$ cat src/rtl/chip8_mem_arbiter.sv
`default_nettype none
// ============================================================================
// Module      : chip8_mem_arbiter
// Description : Round-robin arbiter sharing port A of the CHIP-8 unified
//               memory BRAM between the processor, the video engine and the
//               debug port. Each accepted request is translated into the flat
//               BRAM map (RAM 0..4095, VRAM 4096..4351, REG 4352..4374,
//               STK 4375..4406), issued one cycle later, and read data is
//               returned tagged to its requester after RD_LATENCY more cycles.
// Ports       : clk_in / rst_n_in          clock, async active-low reset
//               proc_*                     processor request (region + offset)
//               video_*                    video request (VRAM byte offset)
//               dbg_*                      debug request (raw flat address)
//               mem_*                      BRAM port-A interface
//               rdata_out, *_rvalid_out    tagged read return
//               err_out                    pulse when an illegal request drops
// Revision    : 1.0 - initial release
// ============================================================================
module chip8_mem_arbiter #(
    parameter int WIDTH      = 8,
    parameter int ADDR_WIDTH = 13,
    parameter int RD_LATENCY = 2
) (
    input  logic                  clk_in,
    input  logic                  rst_n_in,
    input  logic                  proc_valid_in,
    output logic                  proc_ready_out,
    input  logic [11:0]           proc_addr_in,
    input  logic [1:0]            proc_type_in,
    input  logic                  proc_we_in,
    input  logic [WIDTH-1:0]      proc_data_in,
    input  logic                  video_valid_in,
    output logic                  video_ready_out,
    input  logic [7:0]            video_addr_in,
    input  logic                  video_we_in,
    input  logic [WIDTH-1:0]      video_data_in,
    input  logic                  dbg_valid_in,
    output logic                  dbg_ready_out,
    input  logic [ADDR_WIDTH-1:0] dbg_addr_in,
    input  logic                  dbg_we_in,
    input  logic [WIDTH-1:0]      dbg_data_in,
    output logic                  mem_en_out,
    output logic                  mem_we_out,
    output logic [ADDR_WIDTH-1:0] mem_addr_out,
    output logic [WIDTH-1:0]      mem_data_out,
    input  logic [WIDTH-1:0]      mem_data_in,
    output logic [WIDTH-1:0]      rdata_out,
    output logic                  proc_rvalid_out,
    output logic                  video_rvalid_out,
    output logic                  dbg_rvalid_out,
    output logic                  err_out
);

    localparam logic [1:0] SRC_PROC  = 2'd0;
    localparam logic [1:0] SRC_VIDEO = 2'd1;
    localparam logic [1:0] SRC_DBG   = 2'd2;

    localparam logic [1:0] TYPE_RAM = 2'd0;
    localparam logic [1:0] TYPE_REG = 2'd1;
    localparam logic [1:0] TYPE_STK = 2'd2;

    localparam logic [ADDR_WIDTH-1:0] VRAM_BASE = ADDR_WIDTH'(4096);
    localparam logic [ADDR_WIDTH-1:0] REG_BASE  = ADDR_WIDTH'(4352);
    localparam logic [ADDR_WIDTH-1:0] STK_BASE  = ADDR_WIDTH'(4375);
    localparam logic [ADDR_WIDTH-1:0] LAST_ADDR = ADDR_WIDTH'(4406);
    localparam logic [11:0]           REG_LAST  = 12'd22;
    localparam logic [11:0]           STK_LAST  = 12'd31;

    // Read tag carried down the return pipe: {is_read, illegal, src[1:0]}
    localparam int TAG_W = 4;

    // ------------------------------------------------------------------
    // Round-robin grant: scan PROC->VIDEO->DBG starting at the pointer.
    // ------------------------------------------------------------------
    logic [1:0] ptr_q, ptr_d;
    logic [2:0] valid_vec;
    logic [2:0] scan;
    logic       gnt_any;
    logic [1:0] gnt_src;

    always_comb begin
        valid_vec = {dbg_valid_in, video_valid_in, proc_valid_in};
        gnt_any   = 1'b0;
        gnt_src   = SRC_PROC;
        scan      = 3'd0;
        for (int k = 0; k < 3; k++) begin
            scan = {1'b0, ptr_q} + 3'(k);
            if (scan >= 3'd3) begin
                scan = scan - 3'd3;
            end
            if (!gnt_any && valid_vec[scan[1:0]]) begin
                gnt_any = 1'b1;
                gnt_src = scan[1:0];
            end
        end
    end

    // A grant only exists for a valid requester, so ready implies valid.
    assign proc_ready_out  = gnt_any && (gnt_src == SRC_PROC);
    assign video_ready_out = gnt_any && (gnt_src == SRC_VIDEO);
    assign dbg_ready_out   = gnt_any && (gnt_src == SRC_DBG);

    always_comb begin
        ptr_d = ptr_q;
        if (gnt_any) begin
            ptr_d = (gnt_src == SRC_DBG) ? SRC_PROC : gnt_src + 2'd1;
        end
    end

    // ------------------------------------------------------------------
    // Translate the granted request into the flat BRAM address map.
    // ------------------------------------------------------------------
    logic [ADDR_WIDTH-1:0] req_addr;
    logic                  req_legal;
    logic                  req_we;
    logic [WIDTH-1:0]      req_data;

    always_comb begin
        req_addr  = dbg_addr_in;
        req_legal = (dbg_addr_in <= LAST_ADDR);
        req_we    = dbg_we_in;
        req_data  = dbg_data_in;
        case (gnt_src)
            SRC_PROC: begin
                req_we   = proc_we_in;
                req_data = proc_data_in;
                case (proc_type_in)
                    TYPE_RAM: begin
                        req_addr  = ADDR_WIDTH'(proc_addr_in);
                        req_legal = 1'b1;
                    end
                    TYPE_REG: begin
                        req_addr  = REG_BASE + ADDR_WIDTH'(proc_addr_in);
                        req_legal = (proc_addr_in <= REG_LAST);
                    end
                    TYPE_STK: begin
                        req_addr  = STK_BASE + ADDR_WIDTH'(proc_addr_in);
                        req_legal = (proc_addr_in <= STK_LAST);
                    end
                    default: begin
                        req_addr  = ADDR_WIDTH'(proc_addr_in);
                        req_legal = 1'b0;
                    end
                endcase
            end
            SRC_VIDEO: begin
                req_addr  = VRAM_BASE + ADDR_WIDTH'(video_addr_in);
                req_legal = 1'b1;
                req_we    = video_we_in;
                req_data  = video_data_in;
            end
            default: begin
            end
        endcase
    end

    // ------------------------------------------------------------------
    // Issue stage: illegal requests are accepted but never reach the BRAM.
    // ------------------------------------------------------------------
    logic                  mem_en_q, mem_en_d;
    logic                  mem_we_q, mem_we_d;
    logic [ADDR_WIDTH-1:0] mem_addr_q, mem_addr_d;
    logic [WIDTH-1:0]      mem_data_q, mem_data_d;
    logic                  err_q, err_d;

    always_comb begin
        mem_en_d   = gnt_any && req_legal;
        mem_we_d   = gnt_any && req_legal && req_we;
        mem_addr_d = req_addr;
        mem_data_d = req_data;
        err_d      = gnt_any && !req_legal;
    end

    assign mem_en_out   = mem_en_q;
    assign mem_we_out   = mem_we_q;
    assign mem_addr_out = mem_addr_q;
    assign mem_data_out = mem_data_q;
    assign err_out      = err_q;

    // ------------------------------------------------------------------
    // Return pipe: stage 0 lines up with the issue cycle, stage RD_LATENCY
    // with the cycle the BRAM presents douta for that issue.
    // ------------------------------------------------------------------
    logic [TAG_W-1:0] tag_q [RD_LATENCY+1];
    logic [TAG_W-1:0] tag_d [RD_LATENCY+1];
    logic [TAG_W-1:0] ret_tag;
    logic [WIDTH-1:0] rdata_q, rdata_d;

    always_comb begin
        tag_d[0] = {gnt_any && !req_we, !req_legal, gnt_src};
        for (int k = 1; k <= RD_LATENCY; k++) begin
            tag_d[k] = tag_q[k-1];
        end
    end

    assign ret_tag = tag_q[RD_LATENCY];

    assign proc_rvalid_out  = ret_tag[3] && (ret_tag[1:0] == SRC_PROC);
    assign video_rvalid_out = ret_tag[3] && (ret_tag[1:0] == SRC_VIDEO);
    assign dbg_rvalid_out   = ret_tag[3] && (ret_tag[1:0] == SRC_DBG);

    // douta is passed straight through on the return cycle; the flop keeps
    // the last returned value visible in between returns.
    always_comb begin
        rdata_d = rdata_q;
        if (ret_tag[3]) begin
            rdata_d = ret_tag[2] ? '0 : mem_data_in;
        end
    end

    assign rdata_out = rdata_d;

    always_ff @(posedge clk_in or negedge rst_n_in) begin
        if (!rst_n_in) begin
            ptr_q      <= SRC_PROC;
            mem_en_q   <= 1'b0;
            mem_we_q   <= 1'b0;
            mem_addr_q <= '0;
            mem_data_q <= '0;
            err_q      <= 1'b0;
            rdata_q    <= '0;
            for (int k = 0; k <= RD_LATENCY; k++) begin
                tag_q[k] <= '0;
            end
        end else begin
            ptr_q      <= ptr_d;
            mem_en_q   <= mem_en_d;
            mem_we_q   <= mem_we_d;
            mem_addr_q <= mem_addr_d;
            mem_data_q <= mem_data_d;
            err_q      <= err_d;
            rdata_q    <= rdata_d;
            for (int k = 0; k <= RD_LATENCY; k++) begin
                tag_q[k] <= tag_d[k];
            end
        end
    end

endmodule
`default_nettype wire
$ cat config.mk
export PLATFORM = ihp-sg13g2
export DESIGN_NAME = chip8_mem_arbiter
export DESIGN_NICKNAME = d
export VERILOG_FILES = /design/src/rtl/chip8_mem_arbiter.sv
export SDC_FILE = /design/constraint.sdc
export NUM_CORES = 1
export LEC_CHECK = 0
export BUFFER_PORTS_ARGS = -buffer_cell sg13g2_buf_4
export CAP_MARGIN = 40
export CORE_MARGIN = 20
export CORE_UTILIZATION = 30
export CTS_CLUSTER_DIAMETER = 40
export DETAILED_ROUTE_END_ITERATION = 16
export PLACE_DENSITY_LB_ADDON = 0.15
export SLEW_MARGIN = 20
export SYNTH_ARGS = -nofsm -noshare
export SYNTH_HDL_FRONTEND = slang
export SYNTH_SLANG_ARGS = --single-unit
$ cat constraint.sdc
create_clock -name clk_in -period 1.6 [get_ports clk_in]
set_input_delay 0.16 -clock clk_in [delete_from_list [all_inputs] [get_ports clk_in]]
set_output_delay 0.16 -clock clk_in [all_outputs]
set_load 0.05 [all_outputs]
Yosys cells after proc, flatten, opt, wreduce, memory -nomap -nowiden

Index checks and enable logic that the tools add are counted.

Flip-flop bits (word level): 46
Bits of input ports: 75
Output and inout port bits: 38
Logic and storage cells: 77

Add/subtract/negate cells: 9
$lt $le $gt $ge: 9
Equality and inequality tests: 6
Mux-type cells: 24
Reductions and logical operators: 19

Operators by type and width:

| operator                                              | count |
|---|---|
| one-hot mux 13 bit (2 select lines)                   | 2 |
| adder 13 x 12 -> 13 bit (first input constant)        | 2 |
| <= comparator 12 x 5 -> 1 bit (second input constant) | 2 |
| two-way mux 8 bit                                     | 2 |
| one-hot mux 8 bit (2 select lines)                    | 1 |
| two-way mux 2 bit                                     | 7 |
| adder 13 x 8 -> 13 bit (first input constant)         | 1 |
| <= comparator 13 bit (second input constant)          | 1 |
| logical AND 1 bit                                     | 12 |
| < comparator 2 x 3 -> 1 bit (second input constant)   | 3 |
| binary-select mux 1 bit (select 2 bit)                | 3 |
| equality test 2 x 1 -> 1 bit (second input constant)  | 3 |
| equality test 2 bit (second input constant)           | 3 |
| >= comparator 3 x 2 -> 1 bit (second input constant)  | 2 |
| logical NOT 2 bit                                     | 3 |
| two-way mux 1 bit                                     | 6 |
| subtractor 2 bit (second input constant)              | 3 |
| logical NOT 1 bit                                     | 4 |
| one-hot mux 1 bit (2 select lines)                    | 2 |
| adder 2 x 1 -> 3 bit (second input constant)          | 1 |
| adder 2 x 2 -> 3 bit (second input constant)          | 1 |
| one-hot mux 1 bit (3 select lines)                    | 1 |
| adder 2 x 1 -> 2 bit (second input constant)          | 1 |
| >= comparator 2 bit (second input constant)           | 1 |

Logic depth before layout (Yosys ltp)

Gate-level depths: netlist of run 1.

Depth in word-level cells: 15
Gate-level depth with buffers: 6
Gate-level depth less buffers: 5

Least setup slack after synthesis of run 1

Ideal clock, no wire load.

Path type: register to output
Start: reg ptr_q[0]
End: out proc_ready_out
Data arrival time: 1.048 ns
Data required time: 1.440 ns
Slack: 0.392 ns
Stages on the path, launching flop included: 7
Path buffers: 2
Path through: dfrbpq_1 > nand3b_1 > nand3_1 > and2_1 > buf_4 > buf_4 > nor2_1

Longest elaborated chain between the ends: 13
Elaborated cells between the ends (all ways): 29
Those cells by class: add/sub (5); order compare (3); mux (15); reduce/logical (6)

RTL lines:

| what                                                          | line | RTL |
|---|---|---|
| from (decl)                                                   | 75   | `logic [1:0] ptr_q, ptr_d;` |
| from (signal assigned)                                        | 226  | `ptr_q <= ptr_d;` |
| branches (longest 12 deep; another with adder 2 x 1 -> 3 bit) | -    |  |
| logical AND 1 bit (*)                                         | 99   | `assign proc_ready_out = gnt_any && (gnt_src == SRC_PROC);` |
| to (decl)                                                     | 27   | `output logic proc_ready_out,` |

Mark *: on every way between the ends. The select of a mux whose other input is x is not followed.

Worst setup path in the final report of run 1

Start: reg ptr_q[0]
End: out video_ready_out

Longest elaborated chain between the ends: 13
Elaborated cells between the ends (all ways): 29
Those cells by class: add/sub (5); order compare (3); eq/ne (1); mux (15); reduce/logical (5)

RTL lines:

| what                                                          | line | RTL |
|---|---|---|
| branches (longest 12 deep; another with adder 2 x 1 -> 3 bit) | -    |  |
| logical AND 1 bit (*)                                         | 100  | `assign video_ready_out = gnt_any && (gnt_src == SRC_VIDEO);` |
| to (decl)                                                     | 33   | `output logic video_ready_out,` |

Marks and branches as above.

==> impl_metrics.ini, run 1 <==
[critical_path]
cp.arrival_ns = 1.21
crit_type = reg -> out
cp_max_fo = 6
crit_path_start_kind = flop
crit_required_ns = 1.44
end_kind = primary output

[floorplanning]
taps = 0
die_x_microns = 154
die_area_sq_mm = 0.0238
ios = 113
die_h_microns = 154
core_area_sq_mm = 0.0125
num_rows = 29
floorplan.initialDensity_pct = 31.4

[cts]
post-cts-setup-buffers = 0
root_buffer = buf_4
cts_tree = done
clock_latency_ns = 0.23
cts_made_buffers = 9
clk_pin_slew_ns = 0.05
cts_resized = 0
cts_hold_buf = 0
cts_buffer_depth = 2
htreeDepth = 3
cts_sinks = 46

[timing]
fin_crit_sh_pct = 85.3
rsz0062_at_grt = false
fin_tns_setup_ns = 0
hold_ws_ns = 0.0918
finalCriticalPeriod_ns = 1.37
max_freq_mhz = 732
relSlewSlack_pct = 86.5
tightestPinTransition_ns = 0.338
hold_viol = 0
setup_viol = 0
finalClockSkew_ns = 0.00597
drv_fanout = 0
drv_slew = 0

[power]
seq_power_share_pct = 59.3
pwr-share-clk_pct = 14.9
p_comb_share_pct = 25.8
power_leakage_nw = 462
power_density_mw_per_mm2 = 528
switching_share_pct = 24.6
vdd_drop_max_mv = 6.33
design_power_total_w = 0.00302
power_switching_w = 0.000743
intPower_w = 0.00228

[layout]
layout_commonest_cell = buf_4
final_util_pct = 45.9
final_cell_mix = 121 x buf_4, 46 x dfrbpq_1, 28 x inv_1
antenna_cells = 0
fillCellCount = 749
drive_gt1_share_pct = 36.3
nets = 428
syn2layout_area_growth_pct = 46.4

[global_route]
grt_start_max_net_pins = 9
grt_pass1_wl_microns = 15200
grt_usage_pct = 5.91
overflow = 0
grt_pass1_vias = 2202
antenna_found_initial = 0

[logic_synthesis]
syn_nets = 295
syn_inst = 220
ys_types = 32
ys_warn_count = 1
syn_avg_cell_area_sq_um = 17.8
ys_ff_latch = 46
syn-cell-area_sq_mm = 0.00391
ys_seq_area_share_pct = 57.6

[drt]
routed_via_density = 5.56
drt-initial-drc-count = 82
drc = 0
wl_microns = 9990
dr.pass1.iters = 4
vias = 1963
wl_per_cell_microns = 28.3
ant_nets = 0

[run]
max-cap-violations = 0

[placed_design]
portBuffers = 112
gp_congestion = 0.534
dp_hpwl_microns = 8550

[worst_hold_path]
min_path_type = in -> reg

[outcome]
outcome = completed
-- metal layers --
layer	track usage, %	wire (microns)
Metal5	0	0
Metal4	0	73
Metal3	9.43	4430
Metal2	14.8	5480
-- path summary, 6_finish.rpt --
check / end / slack (ns) / startpoint / cells after the start
max: video_ready_out / 0.23 / ptr_q[0] / 4
min: mem_addr_out[8] / 0.09 / dbg_addr_in[8] / 3
max reg2reg: mem_data_out[6] / 0.32 / ptr_q[0] / 6
min reg2reg: tag_d[2] / 0.19 / tag_d[6] / 0
max in group asynchronous: ptr_q[1] / 0.96 / rst_n_in / 3
min in group asynchronous: mem_data_out[7] / 0.12 / rst_n_in / 1
-- Yosys cell counts --
master     n  area, sq um
a21oi_1    5         45.4
nor2b_1    6         54.4
or2_1      1         9.07
inv_2      1         7.26
or4_1      2         29.0
inv_4      1         10.9
nand2b_2   1         14.5
xnor2_1    8          116
nand2b_1   2         18.1
nand2_1   15          109
a22oi_1   26          282
a21o_1     1         12.7
buf_1      1         7.26
buf_2      3         27.2
nor3_1     5         45.4
nor2_2     1         10.9
nor4_2     2         43.5
and3_1     3         38.1
or3_1      1         12.7
nand3_1    7         63.5
o21ai_1   24          218
nand4_1    2         21.8
xor2_1     3         43.5
and2_1     1         9.07
nand3b_1   1         12.7
nor4_1     1         10.9
inv_1     26          142
nor3_2     1         16.3
nor2_1    15          109
dfrbpq_1  46         2250
a221oi_1   5         72.6
buf_4      3         43.5
-- logic make-up (layout without fill, tap and decap cells) --
logic type	count (synthesis)	count (layout)	synth area share, %
AOI/OAI and AO/OA	61	61	16.1
buffers and inverters	35	168	6.08
xor gates and xnor gates	11	11	4.08
and+or+nand+nor	67	67	16.1
DFF	46	46	57.6
-- critical path, cell delays in order, from the launching register on --
cell,delay [ns]
dfrbpq_1,0.24
o21ai_1,0.09
a221oi_1,0.30
buf_1,0.20
buf_4,0.16
-- state kept, by name, summed over array words and instances, names as in the netlist --
name	count
mem_addr_out	13
mem_data_out	8
rdata_q	8
tag_d	8
ret_tag	4
ptr_q	2
err_out	1
mem_en_out	1
mem_we_out	1
-- through the flow --
step / worst slack (ns) / area [sq um] / instances
after detailed placement: 0.332 / 5580 / 342
final: 0.235 / 5720 / 353
after global routing: 0.108 / 5720 / 353
after CTS: 0.237 / 5720 / 353
after global placement: 0.389 / 5580 / 342
after floorplan: 0.392 / 3910 / 220
-- power groups by stage --
stage / Clock, W / Sequential (W) / Combinational [W]
5_1_grt: 0.000507 / 0.00180 / 0.000839
2_1_floorplan: 0 / 0.00196 / 0.000268
3_3_place_gp: 0 / 0.00181 / 0.000789
4_1_cts: 0.000473 / 0.00179 / 0.000794
3_5_place_dp: 0 / 0.00181 / 0.000791
6_report: 0.000452 / 0.00179 / 0.000780
-- final cells by class --
class | instances | area [sq um] | share of cell area (%)
Clock inverter | 2 | 10.9 | 0.190
Sequential cell | 46 | 2250 | 39.4
Multi-Input combinational cell | 139 | 1420 | 24.8
Inverter | 28 | 160 | 2.79
Timing Repair Buffer | 129 | 1750 | 30.6
Clock buffer | 9 | 131 | 2.28
Note: power is estimated with default switching activity, not from simulation.
==> run 2: changes to the inputs <==
Settings changed: CAP_MARGIN 40 to 0, PLACE_DENSITY_LB_ADDON 0.15 to 0.3.
==> run 2 against run 1 <==
Effect of this change:
- combinational power about the same
- die area unchanged
- register-to-register slack improved by 0.04 ns
- sequential share of layout area increased by 0.11 points
- routed wire length increased by 2.8%
- cell count decreased by 0.85%
- global-route usage increased by 0.071 points
- first-iteration DRC count increased by 7.3%
- core utilization decreased by 0.13 points
- clock-buffer cell count unchanged
- sequential power about the same
- setup slack improved by 0.045 ns
- largest cell class unchanged
- largest power group unchanged
==> impl_metrics.ini, run 2 (synthesis gave the netlist of run 1 again) <==
[outcome]
outcome = completed

[power]
power_leakage_nw = 465
p_comb_share_pct = 25.8
power_switching_w = 0.000736
switching_share_pct = 24.4
seq_power_share_pct = 59.5
power_density_mw_per_mm2 = 529
vdd_drop_max_mv = 14.1
intPower_w = 0.00228
pwr-share-clk_pct = 14.7

[worst_hold_path]
min_path_type = in -> reg

[cts]
root_buffer = buf_4
cts_resized = 0
htreeDepth = 3
cts_buffer_depth = 2
clock_latency_ns = 0.22
clk_pin_slew_ns = 0.05
cts_sinks = 46
cts_hold_buf = 0
post-cts-setup-buffers = 0
cts_tree = done
cts_made_buffers = 9

[layout]
layout_commonest_cell = buf_4
syn2layout_area_growth_pct = 45.9
antenna_cells = 0
final_cell_mix = 121 x buf_4, 46 x dfrbpq_1, 28 x inv_1
postLayoutCellArea_sq_mm = 0.00571
drive_gt1_share_pct = 37.4
nets = 425
largest_reg_flops = 13

[critical_path]
end_kind = primary output
cp.arrival_ns = 1.16
crit_required_ns = 1.44
crit_path_start_kind = flop
crit_type = reg -> out
cp_max_fo = 7

[floorplanning]
die_area_sq_mm = 0.0238
num_rows = 29
die_h_microns = 154
floorplan.initialDensity_pct = 31.4
taps = 0
core_area_sq_mm = 0.0125
ios = 113
die_x_microns = 154

[drt]
drc = 0
wl_microns = 10300
wl_per_cell_microns = 29.3
dr.pass1.iters = 4
vias = 1975
drt-initial-drc-count = 88
routed_via_density = 5.64
ant_nets = 0

[placed_design]
dp_hpwl_microns = 8870
placed_area_sq_mm = 0.00556
portBuffers = 112
gp_congestion = 0.572

[global_route]
grt_pass1_vias = 2143
grt_usage_pct = 5.98
antenna_found_initial = 0
overflow = 0
grt_start_max_net_pins = 9
grt_pass1_wl_microns = 15400

[timing]
setup_viol = 0
drv_fanout = 0
drv_slew = 0
relSlewSlack_pct = 83.3
tightestPinTransition_ns = 0.418
finalCriticalPeriod_ns = 1.32
fin_crit_sh_pct = 82.5
max_freq_mhz = 758
hold_ws_ns = 0.0979
fin_tns_setup_ns = 0
hold_viol = 0
finalClockSkew_ns = 0.00662
rsz0062_at_grt = false

[run]
max-cap-violations = 0
==> run 2: area by class of cell <==
class / count / area (sq um)
repair buffers: 126 / 1730
inverters: 28 / 160
fillers: 747 / 6760
multi-input cells: 139 / 1420
clock buffers: 9 / 131
flip-flops and latches: 46 / 2250
clock inverters: 2 / 10.9
==> run 2: final timing paths <==
| kind | slack, ns | cells after the start | startpoint | endpoint |
|---|---|---|---|---|
| max | 0.28 | 3 | ptr_q[0] | video_ready_out |
| min | 0.1 | 3 | dbg_addr_in[0] | mem_addr_out[0] |
| max reg2reg | 0.36 | 5 | ptr_q[0] | mem_addr_out[6] |
| min reg2reg | 0.20 | 0 | tag_d[7] | tag_d[3] |
| max in group asynchronous | 1.01 | 3 | rst_n_in | mem_addr_out[8] |
| min in group asynchronous | 0.15 | 1 | rst_n_in | mem_data_out[5] |
==> run 2: routing by layer <==
layer | vias to the layer above | wire, microns | share of wire [%] | GRT usage (%)
Metal2 | 889 | 5420 | 53 | 14.5
Metal1 | 1064 | - | - | -
Metal3 | 22 | 4770 | 46 | 9.93
Metal5 | - | 0 | 0 | 0
Metal4 | 0 | 76 | 0.74 | 0
==> run 2: worst max-delay path, stage by stage (launching register included) <==
cell	delay, ns
dfrbpq_1	0.23
o21ai_1	0.09
a221oi_1	0.36
buf_4	0.25
==> run 2: per-stage QoR <==
| step | instances | total power [W] | utilization (%) | setup slack, ns |
|---|---|---|---|---|
| 2_1_floorplan | 220 | 0.00222 | - | 0.392 |
| 3_3_place_gp | 339 | 0.00259 | 44.6 | 0.394 |
| 3_5_place_dp | 339 | 0.00260 | 44.6 | 0.342 |
| 4_1_cts | 350 | 0.00304 | 45.8 | 0.275 |
| 5_1_grt | 350 | 0.00314 | 45.8 | 0.141 |
| 6_report | 350 | 0.00302 | 45.8 | 0.280 |
==> run 2: power by group through the flow <==
| stage | combinational (W) | sequential (W) | clock, W |
|---|---|---|---|
| after floorplan | 0.000268 | 0.00196 | 0 |
| after global placement | 0.000785 | 0.00181 | 0 |
| after detailed placement | 0.000791 | 0.00181 | 0 |
| after CTS | 0.000792 | 0.00179 | 0.000457 |
| after global routing | 0.000838 | 0.00180 | 0.000498 |
| final | 0.000779 | 0.00179 | 0.000444 |
==> run 3: changes to the inputs <==
Clock period 1.6 ns to 1.3 ns, I/O delays scaled along.
==> run 3 against run 2 <==
Effect of this change:
- total power grew 24%
- clock-buffer cell count is the same
- combinational power grew 25%
- cell count grew 3.1%
- sequential cell count is the same
- global-route usage shrank 0.080 points
- largest power group unchanged
- sequential share of layout area shrank 0.58 points
- via count grew 0.30%
- register-to-register slack lost 0.24 ns
- clock skew shrank 0.0029 ns
==> impl_metrics.ini, run 3 (synthesis gave the netlist of run 1 again) <==
[cts]
htreeDepth = 3
cts_buffer_depth = 2
cts_tree = done
clk_pin_slew_ns = 0.05
cts_made_buffers = 9
cts_sinks = 46
root_buffer = buf_4
clock_latency_ns = 0.23
cts_hold_buf = 0

[drt]
vias = 1981
dr.pass1.iters = 4
wl_microns = 10400
drc = 0
ant_nets = 0
metal4WireLength_microns = 165
dr_wl_metal3_microns = 4880
wl_metal2_microns = 5350
wl_per_cell_microns = 28.8
highest_layer = Metal4
drt-initial-drc-count = 120
routed_via_density = 5.49

[timing]
relSlewSlack_pct = 89.6
max_freq_mhz = 833
layout_setup_ws_ns = 0.0997
rsz0062_at_grt = false
hold_viol = 0
hold_ws_ns = 0.0656
finalCriticalPeriod_ns = 1.20
setup_viol = 0
tightestPinTransition_ns = 0.261
drv_slew = 0
finalClockSkew_ns = 0.00368
drv_fanout = 0
fin_crit_sh_pct = 92.3

[critical_path]
cp_max_fo = 8
startpoint = ptr_q[1]
r2r_setup_slack_ns = 0.12
r2r-start = ptr_q[0]
cp.arrival_ns = 1.07
crit_required_ns = 1.17
crit_type = reg -> out
end_kind = primary output
crit_path_start_kind = flop

[layout]
drive_gt1_share_pct = 37.4
final_cell_mix = 122 x buf_4, 44 x dfrbpq_1, 28 x inv_1
antenna_cells = 0
stdcell_count = 361
largest_reg_flops = 13
layout_commonest_cell = buf_4
nets = 436
syn2layout_area_growth_pct = 48.4

[worst_hold_path]
min_path_type = in -> reg
hold_path.startpoint = dbg_addr_in[1]

[floorplanning]
die_x_microns = 154
num_rows = 29
floorplan.initialDensity_pct = 31.4
taps = 0
core_area_sq_mm = 0.0125
die_area_sq_mm = 0.0238
die_h_microns = 154
ios = 113

[power]
design_power_total_w = 0.00374
power_density_mw_per_mm2 = 644
p_comb_share_pct = 26.1
intPower_w = 0.00282
switching_share_pct = 24.5
power_leakage_nw = 462
power_switching_w = 0.000915
vdd_drop_max_mv = 5.60
seq_power_share_pct = 59.1
pwr-share-clk_pct = 14.7

[global_route]
grt_pass1_vias = 2123
grt_pass1_wl_microns = 15100
overflow = 0
antenna_found_initial = 0
grt_start_max_net_pins = 9
grt_usage_pct = 5.90

[run]
max-cap-violations = 0

[placed_design]
dp.cells = 341
gp_congestion = 0.572
portBuffers = 112
place_ws_ns = 0.167
dp_hpwl_microns = 8750

[outcome]
outcome = completed
## run 3: area by class of cell
type                            count  area [sq um]
Timing Repair Buffer              137          1820
Multi-Input combinational cell    139          1420
Fill cell                         731          6670
Inverter                           28           160
Sequential cell                    46          2260
Clock buffer                        9           131
Clock inverter                      2          10.9
## run 3: final timing paths
| check | to | cells after the start |
|---|---|---|
| worst max-delay path | dbg_ready_out | 5 |
| worst min-delay path | mem_addr_out[1] | 3 |
| worst max register to register | mem_addr_out[7] | 6 |
| worst min register to register | ret_tag[2] | 0 |
| max in group asynchronous | tag_d[5] | 3 |
| min in group asynchronous | mem_data_out[5] | 1 |
## run 3: timing repair
item	in CTS	in global routing
endpoints found under the hold margin	0	0
resized for setup	2	4
endpoints found under the setup margin	2	10
setup buffers	0	9
pin swaps	0	3
## run 3: power by group through the flow
stage | logic [W] | registers [W] | clock network, W
after CTS | 0.000974 | 0.00221 | 0.000569
after global placement | 0.000965 | 0.00223 | 0
after detailed placement | 0.000969 | 0.00223 | 0
after floorplan | 0.000330 | 0.00241 | 0
final | 0.000977 | 0.00221 | 0.000550
after global routing | 0.00105 | 0.00222 | 0.000616
## run 3: through the flow
stage                     utilization, %  instance area (sq um)  setup TNS, ns
after global placement              44.7                   5580              0
after floorplan                        -                   3910              0
after global routing                46.5                   5800              0
final                               46.5                   5800              0
after detailed placement            44.7                   5580              0
after CTS                           45.9                   5720        -0.0165
## run 3: worst max-delay path: stages, from the launching register on
cell,delay [ns]
dfrbpq_2,0.22
nor2b_1,0.11
a221oi_1,0.07
nor2_2,0.15
buf_4,0.16
buf_4,0.13
## run 3: routing by layer
layer	track usage [%]	vias to the layer above
Metal5	0	-
Metal4	0	0
Metal3	9.69	28
Metal2	14.5	867
Metal1	-	1086
